Note: the PDK is modified. The flow below ran on IHP SG13G2 with a modified .lib file, in which the cells' delays, pin capacitances and power were randomly rescaled. The results are therefore not those of the original IHP SG13G2. The other PDK files (.lef, .gds, wire RC) are unchanged.

<file path="src/rtl/rr_pkg.sv">
// Shared types and constants for the bounded-range random generator.
package rr_pkg;

    localparam int DATA_W = 8;

    // Fibonacci taps for x^8+x^6+x^5+x^4+1 on a left-shifting register (bits 7,5,4,3).
    localparam logic [DATA_W-1:0] LFSR_TAPS = 8'hB8;

    typedef enum logic [1:0] {
        S_IDLE = 2'd0,
        S_GEN  = 2'd1,
        S_RESP = 2'd2
    } rr_state_e;

endpackage

</file>
<file path="src/rtl/lfsr8.sv">
// 8-bit maximal-length Fibonacci LFSR; steps only when en is high.
// Latency: new value visible one cycle after an enabled edge; no backpressure.
module lfsr8
    import rr_pkg::*;
(
    input  logic              clk,
    input  logic              rst_n,
    input  logic              en,
    input  logic [DATA_W-1:0] seed,
    output logic [DATA_W-1:0] q
);

    logic [DATA_W-1:0] q_q;
    logic [DATA_W-1:0] q_d;
    logic [DATA_W-1:0] seed_nz;

    // An all-zero state would lock the register, so a zero seed is replaced.
    assign seed_nz = (seed == '0) ? DATA_W'(1) : seed;

    always_comb begin
        q_d = q_q;
        if (en) begin
            q_d = {q_q[DATA_W-2:0], ^(q_q & LFSR_TAPS)};
        end
    end

    always_ff @(posedge clk) begin
        if (!rst_n) begin
            q_q <= seed_nz;
        end else begin
            q_q <= q_d;
        end
    end

    assign q = q_q;

endmodule

</file>
<file path="src/rtl/range_rand_gen.sv">
// Returns a pseudo-random value in [lo,hi] by LFSR rejection sampling, with bypass/error/fallback.
// Latency 1 cycle for err/bypass, 2..MAX_TRIES+1 for generated; response held until rsp_ready.
module range_rand_gen
    import rr_pkg::*;
#(
    parameter logic [7:0] SEED      = 8'hA5,
    parameter int         THRESH    = 10,
    parameter int         MAX_TRIES = 16
) (
    input  logic              clk,
    input  logic              rst_n,
    input  logic              req_valid,
    output logic              req_ready,
    input  logic [DATA_W-1:0] lo,
    input  logic [DATA_W-1:0] hi,
    output logic              rsp_valid,
    input  logic              rsp_ready,
    output logic [DATA_W-1:0] rsp_data,
    output logic              rsp_bypass,
    output logic              rsp_err,
    output logic              rsp_fallback
);

    localparam int                TRY_W    = (MAX_TRIES > 1) ? $clog2(MAX_TRIES) : 1;
    localparam logic [TRY_W-1:0]  LAST_TRY = TRY_W'(MAX_TRIES - 1);
    localparam logic [DATA_W-1:0] THRESH_V = DATA_W'(THRESH);

    rr_state_e         state_q;
    logic              ready_q;
    logic              valid_q;
    logic [DATA_W-1:0] data_q;
    logic              err_q;
    logic              byp_q;
    logic              fb_q;
    logic [TRY_W-1:0]  try_q;
    logic [DATA_W-1:0] lo_q;
    logic [DATA_W-1:0] hi_q;
    logic [DATA_W-1:0] lfsr;
    logic              hit;

    lfsr8 u_lfsr (
        .clk   (clk),
        .rst_n (rst_n),
        .en    (state_q == S_GEN),
        .seed  (SEED),
        .q     (lfsr)
    );

    assign hit = (lfsr >= lo_q) && (lfsr <= hi_q);

    // req_ready is registered so it stays low through reset and rises the cycle after.
    always_ff @(posedge clk) begin
        if (!rst_n) begin
            state_q <= S_IDLE;
            ready_q <= 1'b0;
            valid_q <= 1'b0;
            data_q  <= '0;
            err_q   <= 1'b0;
            byp_q   <= 1'b0;
            fb_q    <= 1'b0;
            try_q   <= '0;
            lo_q    <= '0;
            hi_q    <= '0;
        end else begin
            case (state_q)
                S_IDLE: begin
                    ready_q <= 1'b1;
                    if (req_valid && ready_q) begin
                        ready_q <= 1'b0;
                        lo_q    <= lo;
                        hi_q    <= hi;
                        try_q   <= '0;
                        if (lo > hi) begin
                            state_q <= S_RESP;
                            valid_q <= 1'b1;
                            data_q  <= '0;
                            err_q   <= 1'b1;
                        end else if (lo <= THRESH_V) begin
                            state_q <= S_RESP;
                            valid_q <= 1'b1;
                            data_q  <= '0;
                            byp_q   <= 1'b1;
                        end else begin
                            state_q <= S_GEN;
                        end
                    end
                end
                S_GEN: begin
                    if (hit) begin
                        state_q <= S_RESP;
                        valid_q <= 1'b1;
                        data_q  <= lfsr;
                    end else if (try_q == LAST_TRY) begin
                        state_q <= S_RESP;
                        valid_q <= 1'b1;
                        data_q  <= lo_q;
                        fb_q    <= 1'b1;
                    end else begin
                        try_q <= try_q + TRY_W'(1);
                    end
                end
                S_RESP: begin
                    if (rsp_ready) begin
                        state_q <= S_IDLE;
                        ready_q <= 1'b1;
                        valid_q <= 1'b0;
                        data_q  <= '0;
                        err_q   <= 1'b0;
                        byp_q   <= 1'b0;
                        fb_q    <= 1'b0;
                    end
                end
                default: begin
                    state_q <= S_IDLE;
                end
            endcase
        end
    end

    assign req_ready    = ready_q;
    assign rsp_valid    = valid_q;
    assign rsp_data     = data_q;
    assign rsp_err      = err_q;
    assign rsp_bypass   = byp_q;
    assign rsp_fallback = fb_q;

endmodule

</file>
<file path="config.mk">
export PLATFORM = ihp-sg13g2
export DESIGN_NAME = range_rand_gen
export DESIGN_NICKNAME = d
export VERILOG_FILES = /design/src/rtl/rr_pkg.sv /design/src/rtl/lfsr8.sv /design/src/rtl/range_rand_gen.sv
export SDC_FILE = /design/constraint.sdc
export NUM_CORES = 1
export LEC_CHECK = 0
export ABC_AREA = 1
export BUFFER_PORTS_ARGS = -buffer_cell sg13g2_buf_4
export CAP_MARGIN = 15
export CORE_ASPECT_RATIO = 1.75
export CORE_MARGIN = 22
export CORE_UTILIZATION = 41
export CTS_BUF_LIST = sg13g2_buf_8 sg13g2_buf_16
export DETAILED_ROUTE_END_ITERATION = 8
export GPL_TIMING_DRIVEN = 0
export LIB_FILES = /design/modified/sg13g2_stdcell_typ_1p20V_25C.lib
export SYNTH_ARGS = -nofsm -noshare
export SYNTH_HDL_FRONTEND = slang
export SYNTH_HIERARCHICAL = 1
export SYNTH_SLANG_ARGS = --single-unit
</file>
<file path="constraint.sdc">
create_clock -name clk -period 3 [get_ports clk]
set_input_delay 0.45 -clock clk [delete_from_list [all_inputs] [get_ports clk]]
set_output_delay 0.45 -clock clk [all_outputs]
set_load 0.01 [all_outputs]
</file>
<file path="ihp-sg13g2_excerpts/config.mk">
# From ihp-sg13g2/config.mk (excerpt)
# The design's config.mk overrides what is set with ?=.
export DONT_USE_CELLS += \
sg13g2_lgcp_1 \
sg13g2_sighold \
sg13g2_slgcp_1 \
sg13g2_dfrbp_2
export IO_PLACER_V ?= Metal2
export IO_PLACER_H ?= Metal3
export MIN_ROUTING_LAYER    ?= Metal2
export MAX_ROUTING_LAYER    ?= Metal5
</file>
<file path="ihp-sg13g2_excerpts/tech.lef">
# From ihp-sg13g2/lef/sg13g2_tech.lef (excerpt)
LAYER Metal2
  TYPE ROUTING ;
  DIRECTION VERTICAL ;
  PITCH 0.48 ;
  WIDTH 0.20 ;
END Metal2
LAYER Metal3
  TYPE ROUTING ;
  DIRECTION HORIZONTAL ;
  PITCH 0.42 ;
  WIDTH 0.20 ;
END Metal3
LAYER Metal4
  TYPE ROUTING ;
  DIRECTION VERTICAL ;
  PITCH 0.48 ;
  WIDTH 0.20 ;
END Metal4
LAYER Metal5
  TYPE ROUTING ;
  DIRECTION HORIZONTAL ;
  PITCH 0.42 ;
  WIDTH 0.20 ;
END Metal5
# From ihp-sg13g2/lef/sg13g2_stdcell.lef (excerpt)
SITE CoreSite
  CLASS CORE ;
  SIZE 0.48 BY 3.78 ;
END CoreSite
</file>
<file path="ihp-sg13g2_excerpts/setRC.tcl">
# From ihp-sg13g2/setRC.tcl (excerpt)
# Resistance in kohm and capacitance in pF, per um of wire. Final timing uses extracted values instead.
set_layer_rc -layer Metal2 -resistance 2.53519E-03 -capacitance 1.69121E-04
set_layer_rc -layer Metal3 -resistance 1.54329E-03 -capacitance 1.82832E-04
set_layer_rc -layer Metal4 -resistance 6.31424E-04 -capacitance 1.66454E-04
set_layer_rc -layer Metal5 -resistance 6.84051E-04 -capacitance 8.57431E-05
set_wire_rc -signal -resistance 2.07259E-03 -capacitance 1.73072E-04
set_wire_rc -clock -resistance 2.48603E-03 -capacitance 1.44812E-04
</file>
<file path="ihp-sg13g2_excerpts/modified/cells.lib">
/* modified .lib (not the original values) */
/* An excerpt, not the whole library; the values are the modified ones that the flow read. Cells:
   for some kinds of gate, the type with the most instances after synthesis (run 1). It also covers
   part of the worst setup path after synthesis (run 1). Delay tables are given for some arcs of
   that path, cut to the rows and columns near its slews and loads. Where several tables fit an
   arc's edges, the slowest sets its delay; tables that set no delay on this path are left out. The
   other tables are samples, cut to their first index points. Everything else is left out. */
/* /design/modified/sg13g2_stdcell_typ_1p20V_25C.lib (modified) */
library (sg13g2_stdcell_typ_1p20V_25C) {
  delay_model : table_lookup;
  capacitive_load_unit (1,pf);
  leakage_power_unit : "1pW";
  time_unit : "1ns";
  voltage_unit : "1V";
  nom_voltage : 1.2;
  power_lut_template (POWER_7x7ds1) {
    variable_1 : input_transition_time;
    variable_2 : total_output_net_capacitance;
  }
  lu_table_template (TIMING_DELAY_7x7ds1) {
    variable_1 : input_net_transition;
    variable_2 : total_output_net_capacitance;
  }
  power_lut_template (passive_POWER_7x1ds1) {
    variable_1 : input_transition_time;
  }
  cell (sg13g2_a21oi_1) {
    area : 9.072;
    cell_leakage_power : 53.8042;
    pin (Y) {
      direction : "output";
      function : "!((A1*A2)+B1)";
      timing () {
        related_pin : "A1";
        timing_sense : negative_unate;
        timing_type : combinational;
        cell_rise (TIMING_DELAY_7x7ds1) {
          index_1 ("0.0186, 0.0966");
          index_2 ("0.001, 0.0234");
          values ( \
            "0.0895985, 0.341323", \
            "0.138757, 0.403319" \
          );
        }
      }
    }
    pin (A1) {
      direction : "input";
      capacitance : 0.00298378;
    }
    pin (A2) {
      direction : "input";
      capacitance : 0.003019;
    }
    pin (B1) {
      direction : "input";
      capacitance : 0.00284951;
    }
  }
  cell (sg13g2_and2_1) {
    area : 9.072;
    cell_leakage_power : 90.8226;
    pin (X) {
      direction : "output";
      function : "(A*B)";
    }
    pin (A) {
      direction : "input";
      capacitance : 0.00251713;
    }
    pin (B) {
      direction : "input";
      capacitance : 0.00251076;
    }
  }
  cell (sg13g2_and3_1) {
    area : 12.7008;
    pin (X) {
      direction : "output";
      function : "(A*B*C)";
      timing () {
        related_pin : "C";
        timing_sense : positive_unate;
        timing_type : combinational;
        cell_rise (TIMING_DELAY_7x7ds1) {
          index_1 ("0.0186, 0.0966");
          index_2 ("0.001, 0.0234");
          values ( \
            "0.109144, 0.189023", \
            "0.13992, 0.220492" \
          );
        }
      }
    }
    pin (A) {
      direction : "input";
      capacitance : 0.00251036;
    }
    pin (B) {
      direction : "input";
      capacitance : 0.00248927;
    }
    pin (C) {
      direction : "input";
      capacitance : 0.00249726;
    }
  }
  cell (sg13g2_buf_1) {
    area : 7.2576;
    cell_leakage_power : 82.7377;
    pin (X) {
      direction : "output";
      function : "A";
    }
    pin (A) {
      direction : "input";
      capacitance : 0.00285187;
    }
  }
  cell (sg13g2_buf_8) {
    area : 23.5872;
    pin (X) {
      direction : "output";
      function : "A";
      timing () {
        related_pin : "A";
        timing_sense : positive_unate;
        timing_type : combinational;
        cell_rise (TIMING_DELAY_7x7ds1) {
          index_1 ("0.0186, 0.0966, 0.174");
          index_2 ("0.001, 0.1872");
          values ( \
            "0.0771012, 0.177621", \
            "0.129276, 0.231419", \
            "0.163221, 0.268073" \
          );
        }
      }
    }
    pin (A) {
      direction : "input";
      capacitance : 0.0107929;
    }
  }
  cell (sg13g2_dfrbpq_1) {
    area : 48.9888;
    cell_leakage_power : 387.992;
    pin (Q) {
      direction : "output";
      function : "IQ";
      timing () {
        related_pin : "CLK";
        timing_sense : non_unate;
        timing_type : rising_edge;
        cell_rise (TIMING_DELAY_7x7ds1) {
          index_1 ("0.0186, 0.0966");
          index_2 ("0.001, 0.0234");
          values ( \
            "0.190701, 0.270298", \
            "0.236537, 0.316836" \
          );
        }
      }
    }
    pin (CLK) {
      direction : "input";
      capacitance : 0.0034344;
      internal_power () {
        rise_power (passive_POWER_7x1ds1) {
          index_1 ("0.0186, 0.0966, 0.174");
          values ( \
            "0.00850604, 0.00820859, 0.00822891" \
          );
        }
      }
    }
    pin (D) {
      direction : "input";
      capacitance : 0.00176033;
    }
    pin (RESET_B) {
      direction : "input";
      capacitance : 0.00630746;
    }
    ff (IQ,IQN) {
      clear : "RESET_B'";
      clocked_on : "CLK";
      next_state : "D";
    }
  }
  cell (sg13g2_inv_1) {
    area : 5.4432;
    cell_leakage_power : 38.432;
    pin (Y) {
      direction : "output";
      function : "!(A)";
      timing () {
        related_pin : "A";
        timing_sense : negative_unate;
        timing_type : combinational;
        cell_fall (TIMING_DELAY_7x7ds1) {
          index_1 ("0.0186, 0.0966");
          index_2 ("0.001, 0.0234");
          values ( \
            "0.0256501, 0.0930712", \
            "0.0511926, 0.152027" \
          );
        }
      }
      internal_power () {
        related_pin : "A";
        rise_power (POWER_7x7ds1) {
          index_1 ("0.0186, 0.0966, 0.174");
          index_2 ("0.001, 0.0234, 0.039");
          values ( \
            "0.00165502, 0.00212826, 0.00212175", \
            "0.00165453, 0.00186483, 0.00194839", \
            "0.00185453, 0.00180411, 0.00185459" \
          );
        }
      }
    }
    pin (A) {
      direction : "input";
      capacitance : 0.00306817;
    }
  }
  cell (sg13g2_nand2_1) {
    area : 7.2576;
    cell_leakage_power : 69.8712;
    pin (Y) {
      direction : "output";
      function : "!(A*B)";
      timing () {
        related_pin : "A";
        timing_sense : negative_unate;
        timing_type : combinational;
        cell_rise (TIMING_DELAY_7x7ds1) {
          index_1 ("0.0186, 0.0966");
          index_2 ("0.001, 0.0234, 0.039");
          values ( \
            "0.0427098, 0.163297, 0.24458", \
            "0.0821665, 0.243484, 0.327667" \
          );
        }
      }
    }
    pin (A) {
      direction : "input";
      capacitance : 0.00360741;
    }
    pin (B) {
      direction : "input";
      capacitance : 0.00372265;
    }
  }
  cell (sg13g2_nor2_1) {
    area : 7.2576;
    cell_leakage_power : 42.291;
    pin (Y) {
      direction : "output";
      function : "!(A+B)";
      timing () {
        related_pin : "A";
        timing_sense : negative_unate;
        timing_type : combinational;
        cell_rise (TIMING_DELAY_7x7ds1) {
          index_1 ("0.0186, 0.0966, 0.174");
          index_2 ("0.001, 0.0234, 0.039");
          values ( \
            "0.0776036, 0.319896, 0.485988", \
            "0.12138, 0.377474, 0.544124", \
            "0.145166, 0.427713, 0.596488" \
          );
        }
      }
    }
    pin (A) {
      direction : "input";
      capacitance : 0.00389207;
    }
    pin (B) {
      direction : "input";
      capacitance : 0.0037364;
    }
  }
  cell (sg13g2_o21ai_1) {
    area : 9.072;
    cell_leakage_power : 88.648;
    pin (Y) {
      direction : "output";
      function : "!((A1+A2)*B1)";
      timing () {
        related_pin : "B1";
        timing_sense : negative_unate;
        timing_type : combinational;
        when : "(!A1 * A2)";
        cell_fall (TIMING_DELAY_7x7ds1) {
          index_1 ("0.0186, 0.0966");
          index_2 ("0.001, 0.0234, 0.039");
          values ( \
            "0.034807, 0.14298, 0.216241", \
            "0.0585033, 0.187992, 0.262355" \
          );
        }
      }
      internal_power () {
        related_pin : "B1";
        rise_power (POWER_7x7ds1) {
          index_1 ("0.0186, 0.0966, 0.174");
          index_2 ("0.001, 0.0234");
          values ( \
            "0.0012083, 0.00157471", \
            "0.00109887, 0.00140631", \
            "0.00120466, 0.00130311" \
          );
        }
      }
    }
    pin (A1) {
      direction : "input";
      capacitance : 0.00354013;
    }
    pin (A2) {
      direction : "input";
      capacitance : 0.00350763;
    }
    pin (B1) {
      direction : "input";
      capacitance : 0.00337011;
    }
  }
  cell (sg13g2_or2_1) {
    area : 9.072;
    cell_leakage_power : 72.3838;
    pin (X) {
      direction : "output";
      function : "(A+B)";
      timing () {
        related_pin : "A";
        timing_sense : positive_unate;
        timing_type : combinational;
        cell_fall (TIMING_DELAY_7x7ds1) {
          index_1 ("0.0186, 0.0966");
          index_2 ("0.001, 0.0234, 0.039");
          values ( \
            "0.14002, 0.237638, 0.29204", \
            "0.184353, 0.283213, 0.337663" \
          );
        }
      }
    }
    pin (A) {
      direction : "input";
      capacitance : 0.00286375;
    }
    pin (B) {
      direction : "input";
      capacitance : 0.00266466;
    }
  }
  cell (sg13g2_tiehi) {
    area : 7.2576;
    cell_leakage_power : 25.5491;
    pin (L_HI) {
      direction : "output";
      function : "1";
    }
  }
  cell (sg13g2_xnor2_1) {
    area : 14.5152;
    cell_leakage_power : 173.343;
    pin (Y) {
      direction : "output";
      function : "!(A^B)";
      timing () {
        related_pin : "A";
        timing_sense : non_unate;
        timing_type : combinational;
        cell_rise (TIMING_DELAY_7x7ds1) {
          index_1 ("0.0186, 0.0966");
          index_2 ("0.001, 0.0234");
          values ( \
            "0.0647314, 0.221834", \
            "0.097506, 0.260114" \
          );
        }
      }
    }
    pin (A) {
      direction : "input";
      capacitance : 0.00747698;
    }
    pin (B) {
      direction : "input";
      capacitance : 0.00676745;
    }
  }
}
</file>
The following results are with the modified .lib, not the original.
# After elaboration in Yosys (flattened, before gate mapping)
# Index checks and enable logic that the tools add are counted.
[op_classes] n_addsub=1 n_lt_le_gt_ge=4 eq_ne=13 mux=36 n_reduce_logical=16
[op_table] op="$mux W8" n=6
[op_table] op="$pmux W8 S3" n=1
[op_table] op="$ne A2 B2 Y1 const B" n=8
[op_table] op="$mux W1" n=13
[op_table] op="$mux W2" n=6
[op_table] op="$mux W4" n=3
[op_table] op="$reduce_and A4 Y1" n=3
[op_table] op="$reduce_and A5 Y1" n=2
[op_table] op="$ge A8 B8 Y1" n=1
[op_table] op="$gt A8 B8 Y1" n=1
[op_table] op="$le A8 B4 Y1 const B" n=1
[op_table] op="$le A8 B8 Y1" n=1
[op_table] op="$pmux W1 S2" n=4
[op_table] op="$pmux W4 S2" n=1
[op_table] op="$reduce_xor A8 Y1" n=1
[op_table] op="$ne A3 B3 Y1 const B" n=2
[op_table] op="$pmux W2 S3" n=1
[op_table] op="$reduce_bool A2 Y1" n=3
[op_table] op="$add A4 B1 Y4 const B" n=1
[op_table] op="$eq A4 B4 Y1 const B" n=1
[op_table] op="$reduce_and A2 Y1" n=2
[op_table] op="$pmux W1 S3" n=1
[op_table] op="$reduce_and A3 Y1" n=1
[op_table] op="$reduce_bool A3 Y1" n=1
[op_table] op="other kinds (4)" n=5
[totals] register_bits=43 input_bits=20 out_inout_bits=13

# Logic depth before layout (Yosys ltp)
# Gate-level depths: netlist (run 1).
[logic_depth] ltp_word=5 mapped_depth=16

# Cells and area by module
# The synthesis (run 1) kept the hierarchy.
[by_module_without_submodules] mod="range_rand_gen" n_inst=1 cells_per_inst=325 area_per_inst_um2=4187.5 seq_area_each_um2=1714.6
[by_module_without_submodules] mod="lfsr8" n_inst=1 cells_per_inst=56 area_per_inst_um2=828.9 seq_area_each_um2=391.9

# Worst setup path after synthesis (run 1)
# OpenSTA, ideal clock, no wires.
[synth_path] path_type="input to register" startpoint="input port hi[5]" endpoint="register data_q[0], in the netlist rsp_data[0]" arrival_ps=1936 required_time_ps=2839 path_slack_ps=903 cell_stages=14 path_cell_list="inv_1 > nand2_1 > o21ai_1 > or2_1 > nor2_2 > and2_1 > o21ai_1 > and2_1 > o21ai_1 > and3_1 > buf_8 > buf_16 > o21ai_1 > nor2_1"
[synth_between] elab_chain_cells=4 word_cells_on_any_way=6
[synth_lines] element="start, declared" line_no="range_rand_gen.sv:15" rtl="input logic [DATA_W-1:0] hi,"
[synth_lines] element="$gt A8 B8 Y1 *" line_no="range_rand_gen.sv:73" rtl="if (lo > hi) begin"
[synth_lines] element="$mux W8" line_no="range_rand_gen.sv:73"
[synth_lines] element="$mux W8" line_no="range_rand_gen.sv:68" rtl="if (req_valid && ready_q) begin"
[synth_lines] element="$pmux W8 S3" line_no="range_rand_gen.sv:65" rtl="case (state_q)"
[synth_lines] element="end signal, assigned" line_no="range_rand_gen.sv:92" rtl="data_q <= lfsr;"
[synth_lines] element="end signal, assigned" line_no="range_rand_gen.sv:96" rtl="data_q <= lo_q;"
[synth_lines] element="end, declared" line_no="range_rand_gen.sv:31" rtl="logic [DATA_W-1:0] data_q;"
# Mark *: on every way between the ends. The rest lies on a longest branch, timed or not. The select of a mux whose other input is x is not followed.
# A chain may end at the register's enable or synchronous reset.

# Worst setup path after layout (run 1)
[layout_path] startpoint="register u_lfsr.q_q[3], in the netlist u_lfsr/q[3]" endpoint="register data_q[1], in the netlist rsp_data[1]"
[layout_between] elab_chain_cells=4 word_cells_on_any_way=7
[layout_lines] element="start, declared" line_no="lfsr8.sv:13" rtl="logic [DATA_W-1:0] q_q;"
[layout_lines] element="start signal, assigned" line_no="lfsr8.sv:29" rtl="q_q <= seed_nz;"
[layout_lines] element="start signal, assigned" line_no="lfsr8.sv:31" rtl="q_q <= q_d;"
[layout_lines] element="$ge A8 B8 Y1 / $le A8 B8 Y1 (equally long branches)" line_no="range_rand_gen.sv:49" rtl="assign hit = (lfsr >= lo_q) && (lfsr <= hi_q);"
[layout_lines] element="$logic_and A1 B1 Y1 *" line_no="range_rand_gen.sv:49"
[layout_lines] element="$ne A3 B3 Y1 (no line) / $mux W8 (equally long branches)"
[layout_lines] element="$reduce_and A5 Y1 (no line) / $pmux W8 S3 (equally long branches)"
# Mark *: on every way between the ends. The rest lies on a longest branch, timed or not.

# Use of the excerpt's cells after synthesis (run 1)
[synth_cells_by_type] cell="inv_1" n=76 area_um2=413.7
[synth_cells_by_type] cell="o21ai_1" n=72 area_um2=653.2
[synth_cells_by_type] cell="dfrbpq_1" n=43 area_um2=2106.5
[synth_cells_by_type] cell="nand2_1" n=35 area_um2=254.0
[synth_cells_by_type] cell="and2_1" n=29 area_um2=263.1
[synth_cells_by_type] cell="a21oi_1" n=25 area_um2=226.8
[synth_cells_by_type] cell="nor2_1" n=24 area_um2=174.2
[synth_cells_by_type] cell="and3_1" n=18 area_um2=228.6
[synth_cells_by_type] cell="xnor2_1" n=5 area_um2=72.6
[synth_cells_by_type] cell="buf_1" n=4 area_um2=29.0
[synth_cells_by_type] cell="buf_8" n=3 area_um2=70.8
[synth_cells_by_type] cell="tiehi" n=2 area_um2=14.5
[synth_cells_by_type] cell="or2_1" n=1 area_um2=9.1
[synth_cells_by_type] cell="other types (18)" n=44 area_um2=500.4
[synth_cells_by_type] cell="all cells" n=381 area_um2=5016.4

# Slew, load and delay along the worst setup path after synthesis (run 1)
# OpenSTA, ideal clock, no wires.
[synth_launch] path_type="input to register" input_arrival_ns=0.4500
[synth_path_arcs] cell="inv_1" arc="A->Y" edge_in_out="rise->fall" input_slew_ns=0.0000 output_load_pF=0.0134 cell_delay_ns=0.0526
[synth_path_arcs] cell="nand2_1" arc="A->Y" edge_in_out="fall->rise" input_slew_ns=0.0554 output_load_pF=0.0035 cell_delay_ns=0.0767
[synth_path_arcs] cell="o21ai_1" arc="B1->Y" edge_in_out="rise->fall" input_slew_ns=0.0599 output_load_pF=0.0062 cell_delay_ns=0.0748
[synth_path_arcs] cell="or2_1" arc="A->X" edge_in_out="fall->fall" input_slew_ns=0.0622 output_load_pF=0.0070 cell_delay_ns=0.1911
[synth_path_arcs] cell="nor2_2" arc="B->Y" edge_in_out="fall->rise" input_slew_ns=0.0602 output_load_pF=0.0064 cell_delay_ns=0.1116
[synth_path_arcs] cell="and2_1" arc="B->X" edge_in_out="rise->rise" input_slew_ns=0.0964 output_load_pF=0.0037 cell_delay_ns=0.1167
[synth_path_arcs] cell="o21ai_1" arc="A2->Y" edge_in_out="rise->fall" input_slew_ns=0.0334 output_load_pF=0.0091 cell_delay_ns=0.0896
[synth_path_arcs] cell="and2_1" arc="A->X" edge_in_out="fall->fall" input_slew_ns=0.0892 output_load_pF=0.0070 cell_delay_ns=0.1080
[synth_path_arcs] cell="o21ai_1" arc="A2->Y" edge_in_out="fall->rise" input_slew_ns=0.0360 output_load_pF=0.0026 cell_delay_ns=0.0867
[synth_path_arcs] cell="and3_1" arc="C->X" edge_in_out="rise->rise" input_slew_ns=0.0770 output_load_pF=0.0110 cell_delay_ns=0.1680
[synth_path_arcs] cell="buf_8" arc="A->X" edge_in_out="rise->rise" input_slew_ns=0.0697 output_load_pF=0.0394 cell_delay_ns=0.1322
[synth_path_arcs] cell="buf_16" arc="A->X" edge_in_out="rise->rise" input_slew_ns=0.0483 output_load_pF=0.0358 cell_delay_ns=0.1066
[synth_path_arcs] cell="o21ai_1" arc="A2->Y" edge_in_out="rise->fall" input_slew_ns=0.0334 output_load_pF=0.0039 cell_delay_ns=0.0643
[synth_path_arcs] cell="nor2_1" arc="A->Y" edge_in_out="fall->rise" input_slew_ns=0.0561 output_load_pF=0.0018 cell_delay_ns=0.1069
[synth_path_end] arrival_ns=1.9359 required_time_ns=2.8393 path_slack_ns=0.9034

The following results are with the modified .lib, not the original.
==> results.json, run 1 <==
{
  "routed_wl_microns": 9760,
  "critPathMostFrequentCell": "sg13g2_o21ai_1",
  "outcome": "complete, no violations",
  "drv_slew": 0,
  "core_area_sq_um": 12000,
  "gp_routability_congestion": 0.482,
  "multi_input_logic_area_sq_um": 2230,
  "ff_latch_area_sq_um": 2110,
  "critPathLaunchType": "flop",
  "ctsHtreeMaxLevel": 3,
  "synth.most_common_cell": "sg13g2_inv_1",
  "synth_top_cell_by_area": "sg13g2_dfrbpq_1",
  "overall_power_mw": 2.01,
  "worstPathMaxFanout": 8,
  "power-per-cell-area_nw_per_um2": 322,
  "dieHeight_microns": 190,
  "worst_pin_slew_ns": 0.338,
  "cp_slowest_cell": "sg13g2_dfrbpq_1",
  "hp-class": "flop to flop",
  "drtAntennaViolNets": 0,
  "routed-via-count": 2561,
  "max_rail_drop_vdd_uv": 2140,
  "worstPathArrival_ns": 2.80,
  "grt_max_degree": 9,
  "finish.cell_count_without_fillers": 496,
  "setup.worst_path.class": "flop to flop",
  "syn_inst": 381,
  "cts_tree": "built",
  "hold_violations": 0,
  "first_global_vias": 2501,
  "ys_ff_latch": 43,
  "post-route-period-util_pct": 90.1,
  "globalRouteOverflowTotal": 0,
  "initial_core_util_pct": 41.8,
  "detailedRoute.firstPassIterationCount": 4,
  "mappedNetlistArea_sq_um": 5020,
  "sequential_to_total_area_share_from_yosys_stat_pct": 42.0,
  "cp_data_required_time_ns": 3.10,
  "fanout_violations": 0,
  "final-setup-viol-count": 0,
  "clock_tree.buffer_depth": 2,
  "layout-area-overhead-vs-synth_pct": 24.3,
  "drt_iter0_markers": 107,
  "tritoncts.num_buffers": 9,
  "timing.setup.tns_ns": 0,
  "placed_cells_incl_taps": 480,
  "nFillCells": 756,
  "rows": 38,
  "initial_antenna_violation_count": 0,
  "crit_buf_inv": 6,
  "clk-insertion-delay-late_ns": 0.28,
  "drt_drc_violations_left": 0,
  "ys_types": 31,
  "post_synth_most_frequent_cells": "76 x sg13g2_inv_1, 72 x sg13g2_o21ai_1, 43 x sg13g2_dfrbpq_1",
  "cts.reportedPaths.clkPinSlew_ns": 0.04,
  "die-area_sq_um": 24300,
  "cts-hold-fix-buffers": 0,
  "clock_tree.root_cell": "sg13g2_buf_8",
  "num_tap_cells": 0,
  "synthDominantCellAreaShare_pct": 42.0,
  "rsz_0062_raised_after_global_routing": "false",
  "final.setup_skew_ns": 0.00450,
  "num_antenna_cells": 0,
  "cap_violations": 0,
  "ios": 33,
  "avgSynthCellArea_sq_um": 13.2,
  "timing.critical_path.slowest_cell_delay_ns": 0.29,
  "timing.fmax_ghz": 0.370,
  "port_buffers": 32,
  "overall_die_width_microns": 128,
  "period_minus_slack_ns": 2.70,
  "timing.critical_path.to_type": "flop",
  "numClockSinks": 43,
  "synth.yosys.warnings": 4,
  "static_leak_nw": 189,
  "critPathTopFamily": "compound AO/OA/AOI/OAI gates",
  "synth.top_cells.by_area": "sg13g2_dfrbpq_1 42%, sg13g2_o21ai_1 13%, sg13g2_inv_1 8.2%",
  "path_cells": "buf_4 > nand2_2 > and2_1 > and2_1 > o21ai_1 > inv_1 > o21ai_1 > inv_1 > o21ai_1 > o21ai_1 > o21ai_1 > and3_1 > buf_8 > buf_16 > buf_2 > o21ai_1 > nor2_1",
  "drive_gt1_share_pct": 13.1,
  "fin_worst_hold_slack_ns": 0.439,
  "global_route.usage.total_pct": 5.86,
  "first_pass_grt_wire_length_microns": 15500,
  "finish.net_count": 513,
  "place.detailed.hpwl_microns": 7960,
  "routed_wire_length_per_instance_microns": 19.7,
  "max-slew-margin-rel_pct": 86.5,
  "detail_route.vias_per_cell": 5.16,
  "synth_flop_type": "sg13g2_dfrbpq_1"
}
==> worst paths after layout <==
path | start | depth (start not counted) | slack, ns | end
worst min-delay path | rsp_bypass | 3 | 0.44 | rsp_bypass
worst min register to register | rsp_bypass | 3 | 0.44 | rsp_bypass
worst max-delay path | u_lfsr/q[3] | 17 | 0.30 | rsp_data[1]
worst max register to register | u_lfsr/q[3] | 17 | 0.30 | rsp_data[1]
==> cell families after synthesis <==
logic type	share of synthesized area, %
other	0.434
XOR/XNOR	2.03
buffers and inverters	13.1
flip-flops	42.0
AO/OA/AOI/OAI	20.2
AND/OR/NAND/NOR	22.3
==> tightest hold or removal path: cells and delay by family (launching register included) <==
family	cells	cell delay, ns
compound gates	1	0.05
buf+inv	1	0.05
flops	1	0.23
simple gates	1	0.07
==> cells in the final DEF (no fill, tap or decap), drive strengths merged <==
cell,count
a22oi,11
tiehi,50
nor2b,1
and3,19
tielo,8
inv,88
nand2,39
nor2,27
nor3,1
a21o,1
a21oi,25
nand2b,6
or2,1
and2,29
xor2,2
buf,65
nor4,1
dfrbpq,43
o21ai,72
nand3,2
xnor2,5
==> area by class of cell <==
class | instances | area share, %
multi-input cells | 242 | 35.8
flip-flops and latches | 43 | 33.8
repair buffers | 46 | 9.34
inverters | 83 | 7.80
tie cells | 58 | 6.75
clock buffers | 9 | 3.40
plain buffers | 10 | 2.71
clock inverters | 5 | 0.436
==> metal layers <==
metal   track usage [%]  wire (microns)  up-vias
Metal1                -               -     1419
Metal4            0.308             280        0
Metal3             7.21            3400       42
Metal2             17.1            6080     1100
Metal5                0               0        -
==> power breakdown <==
group | total, mW | internal (mW) | switching [mW]
sequential | 0.878 | 0.767 | 0.112
clock | 0.369 | 0.192 | 0.177
combinational | 0.761 | 0.315 | 0.445
==> metrics by stage <==
stage,area (sq um),setup WS [ns],util (%)
after floorplan,5420,0.903,-
after global placement,5880,0.553,49.0
after detailed placement,5970,0.0427,49.7
after CTS,6210,0.0146,51.7
after global routing,6240,0.0405,52.0
final,6240,0.298,52.0
==> timing repair <==
| action | CTS | global route |
|---|---|---|
| resized for setup | 0 | 5 |
| setup endpoints to repair | 0 | 7 |
| setup buffers | 0 | 2 |
==> state kept, by name, summed over array words and instances (netlist names) <==
name,flops
rsp_valid,1
req_ready,1
try_q,4
hi_q,8
rsp_err,1
rsp_fallback,1
rsp_bypass,1
rsp_data,8
u_lfsr/q,8
state_q,2
lo_q,8
(Power assumes the default switching activity.)
==> run 2: changes to the inputs <==
- SYNTH_HIERARCHICAL: 1 -> not set
The following results are with the modified .lib, not the original.
==> run 2 against run 1 <==
Non-clock buffer count up 6. Clock power about the same. Routed wire length up 4.2%. Die area down 0.62%. Critical path depth down 3. Critical path type unchanged.
==> results.json, run 2 <==
{
  "outcome": "complete, no violations",
  "static_leak_nw": 192,
  "cp_data_required_time_ns": 3.10,
  "worst_pin_slew_ns": 0.348,
  "rrSetupSlack_ns": 0.29,
  "critPathTopFamily": "compound AO/OA/AOI/OAI gates",
  "ctsHtreeMaxLevel": 3,
  "min_path_cells": 2,
  "timing.critical_path.to_type": "flop",
  "synth.most_common_cell": "sg13g2_o21ai_1",
  "worst-r2r-cell-count": 14,
  "internal_power_mw": 1.27,
  "syn_inst": 383,
  "detail_route.vias_per_cell": 5.39,
  "worstPathMaxFanout": 8,
  "worstReg2RegStart": "u_lfsr.q[3]",
  "globalRouteOverflowTotal": 0,
  "first_pass_grt_wire_length_microns": 16100,
  "hold_violations": 0,
  "highest_count_cells_in_the_layout_ignoring_fill_and_taps": "81 x sg13g2_o21ai_1, 68 x sg13g2_inv_1, 43 x sg13g2_dfrbpq_1, 43 x sg13g2_tiehi",
  "avgSynthCellArea_sq_um": 13.0,
  "ios": 33,
  "drv_slew": 0,
  "synthXorXnorAreaFrac_pct": 2.04,
  "p_sw_share_pct": 37.8,
  "synth-simple-area-share_pct": 22.6,
  "overall_power_mw": 2.04,
  "crit_buf_inv": 3,
  "worstPathArrival_ns": 2.81,
  "cts_tree": "built",
  "drtAntennaViolNets": 0,
  "cap_violations": 0,
  "max_rail_drop_vdd_uv": 1740,
  "synthesized_area_fraction_occupied_by_ao_oa_aoi_and_oai_cells_pct": 21.4,
  "timing.fmax_ghz": 0.369,
  "rr_endpoint": "try_q[2]",
  "cts.repair_timing.setup_buffer_count": 0,
  "mostFrequentLayoutCell": "sg13g2_o21ai_1",
  "final.setup_skew_ns": 0.00536,
  "synth_top_cell_by_area": "sg13g2_dfrbpq_1",
  "synth_flop_type": "sg13g2_dfrbpq_1",
  "drive_gt1_share_pct": 14.6,
  "period_minus_slack_ns": 2.71,
  "placement.setup.worst_slack_ns": 0.0986,
  "place.detailed.hpwl_microns": 8390,
  "timing.hold.worst.start": "rsp_fallback",
  "timing.hold.worst_endpoint": "rsp_fallback",
  "finish.net_count": 504,
  "p_switching_mw": 0.772,
  "largest_family_of_logic_cells_by_synthesized_area": "simple AND/OR/NAND/NOR gates",
  "layout-area-overhead-vs-synth_pct": 22.6,
  "initial_antenna_violation_count": 0,
  "post-route-period-util_pct": 90.3,
  "critPathLaunchType": "flop",
  "port_buffers": 32,
  "sequential_to_total_area_share_from_yosys_stat_pct": 42.4,
  "fin_worst_hold_slack_ns": 0.439,
  "routed_wl_microns": 10200,
  "cts.reportedPaths.clkPinSlew_ns": 0.04,
  "clock_power_share_pct": 18.0,
  "hp-class": "flop to flop",
  "cp_slowest_cell": "sg13g2_o21ai_1",
  "clock_tree.root_cell": "sg13g2_buf_8",
  "setup.worst_path.class": "flop to flop",
  "multiplexer_fraction_of_the_synthesized_cell_area_pct": 0,
  "detailedRoute.firstPassIterationCount": 4,
  "mappedNetlistArea_sq_um": 4970,
  "initial_core_util_pct": 41.7,
  "numClockSinks": 43,
  "rsz_0062_raised_after_global_routing": "false",
  "tritoncts.num_buffers": 9,
  "drt_drc_violations_left": 0,
  "cts-hold-fix-buffers": 0,
  "routed_wire_length_per_instance_microns": 20.9,
  "path_cells": "buf_8 > buf_1 > nand2_1 > and2_1 > and2_1 > o21ai_1 > and2_1 > o21ai_1 > o21ai_1 > nand2_2 > buf_1 > o21ai_1 > o21ai_1 > a21oi_1",
  "timing.setup.tns_ns": 0,
  "clk-insertion-delay-late_ns": 0.28,
  "max-slew-margin-rel_pct": 86.1,
  "power-per-cell-area_nw_per_um2": 335,
  "clock_tree.buffer_depth": 2,
  "rows": 38,
  "post_synth_most_frequent_cells": "81 x sg13g2_o21ai_1, 63 x sg13g2_inv_1, 43 x sg13g2_dfrbpq_1",
  "final-setup-viol-count": 0,
  "postCtsResizedCells": 0,
  "global_route.usage.total_pct": 6.16,
  "grt_max_degree": 9,
  "ys_types": 27,
  "core_area_sq_um": 11900,
  "die-area_sq_um": 24100,
  "power.sequential.fraction_pct": 43.6,
  "num_antenna_cells": 0,
  "first_global_vias": 2569,
  "fanout_violations": 0,
  "synth.yosys.warnings": 1,
  "routed-via-count": 2627,
  "drt_iter0_markers": 122,
  "comb_power_share_pct": 38.4,
  "critPathMostFrequentCell": "sg13g2_o21ai_1",
  "post-route-worst-setup-slack_ns": 0.290,
  "dieHeight_microns": 190,
  "synth.top_cells.by_area": "sg13g2_dfrbpq_1 42%, sg13g2_o21ai_1 15%, sg13g2_inv_1 6.9%",
  "overall_die_width_microns": 127,
  "num_tap_cells": 0,
  "gp_routability_congestion": 0.497,
  "ys_ff_latch": 43,
  "synthDominantCellAreaShare_pct": 42.4,
  "timing.critical_path.slowest_cell_delay_ns": 0.37
}
==> run 2: changes by cell type after synthesis, sizes merged, moves of 2 or more <==
cell    change
a21oi       +5
o21ai       +9
nor3        +2
xnor2       +2
xor2        -2
nor2       +13
nand2b      -3
nand2       -4
buf         +4
a22oi       -7
and2        +7
inv        -11
and3       -12
==> run 2: routing by layer <==
metal   track usage, %  wire length [microns]  share of wire [%]  up-vias
Metal1               -                      -                  -     1426
Metal3            7.75                   3660                 36       85
Metal4               0                    751                7.4        0
Metal5               0                      0                  0        -
Metal2            18.1                   5760                 57     1116
==> run 2: worst max path at each step <==
stage	slack, ns	cells past startpoint	startpoint	to
final	0.29	14	u_lfsr.q[3]	try_q[2]
after global placement	0.43	15	lo[6]	rsp_valid
after global routing	0.02	14	u_lfsr.q[3]	try_q[1]
after CTS	0.23	8	state_q[1]	rsp_err
after detailed placement	0.1	16	lo[6]	rsp_valid
after floorplan	0.78	14	hi[2]	rsp_valid
==> run 2: cell families (layout without fill, tap and decap cells) <==
family                 after synthesis  count (layout)
XOR/XNOR                             7               7
buffers and inverters               86             148
other                                1              43
AND/OR/NAND/NOR                    130             130
AO/OA/AOI/OAI                      116             116
flip-flops                          43              43
==> run 2: power groups by stage <==
stage / clock [mW] / sequential [mW] / combinational [mW]
global route: 0.402 / 0.908 / 0.884
finish: 0.368 / 0.891 / 0.784
global placement: 0 / 0.895 / 0.740
detailed placement: 0 / 0.901 / 0.787
CTS: 0.379 / 0.893 / 0.790
floorplan: 0 / 0.880 / 0.526
==> run 2: area by class of cell <==
cell class	count	area (sq um)
inverters	72	423
repair buffers	48	581
flip-flops and latches	43	2110
fillers	754	5830
clock inverters	5	27.2
plain buffers	14	147
multi-input cells	253	2290
tie cells	43	312
clock buffers	9	212
==> run 2: stage by stage <==
| step | area, sq um | utilization (%) | instances |
|---|---|---|---|
| 2_1_floorplan | 5280 | - | 425 |
| 4_1_cts | 6080 | 51.0 | 485 |
| 6_report | 6100 | 51.1 | 487 |
| 3_3_place_gp | 5740 | 48.1 | 457 |
| 5_1_grt | 6100 | 51.1 | 487 |
| 3_5_place_dp | 5840 | 49.0 | 471 |
==> run 2: worst register-to-register path: stages (launching register included) <==
cell and delay [ns]:
sg13g2_dfrbpq_1 0.24, sg13g2_buf_8 0.12, sg13g2_buf_1 0.28, sg13g2_nand2_1 0.19
sg13g2_and2_1 0.12, sg13g2_and2_1 0.07, sg13g2_o21ai_1 0.07, sg13g2_and2_1 0.13
sg13g2_o21ai_1 0.08, sg13g2_o21ai_1 0.11, sg13g2_nand2_2 0.18, sg13g2_buf_1 0.27
sg13g2_o21ai_1 0.37, sg13g2_o21ai_1 0.14, sg13g2_a21oi_1 0.17
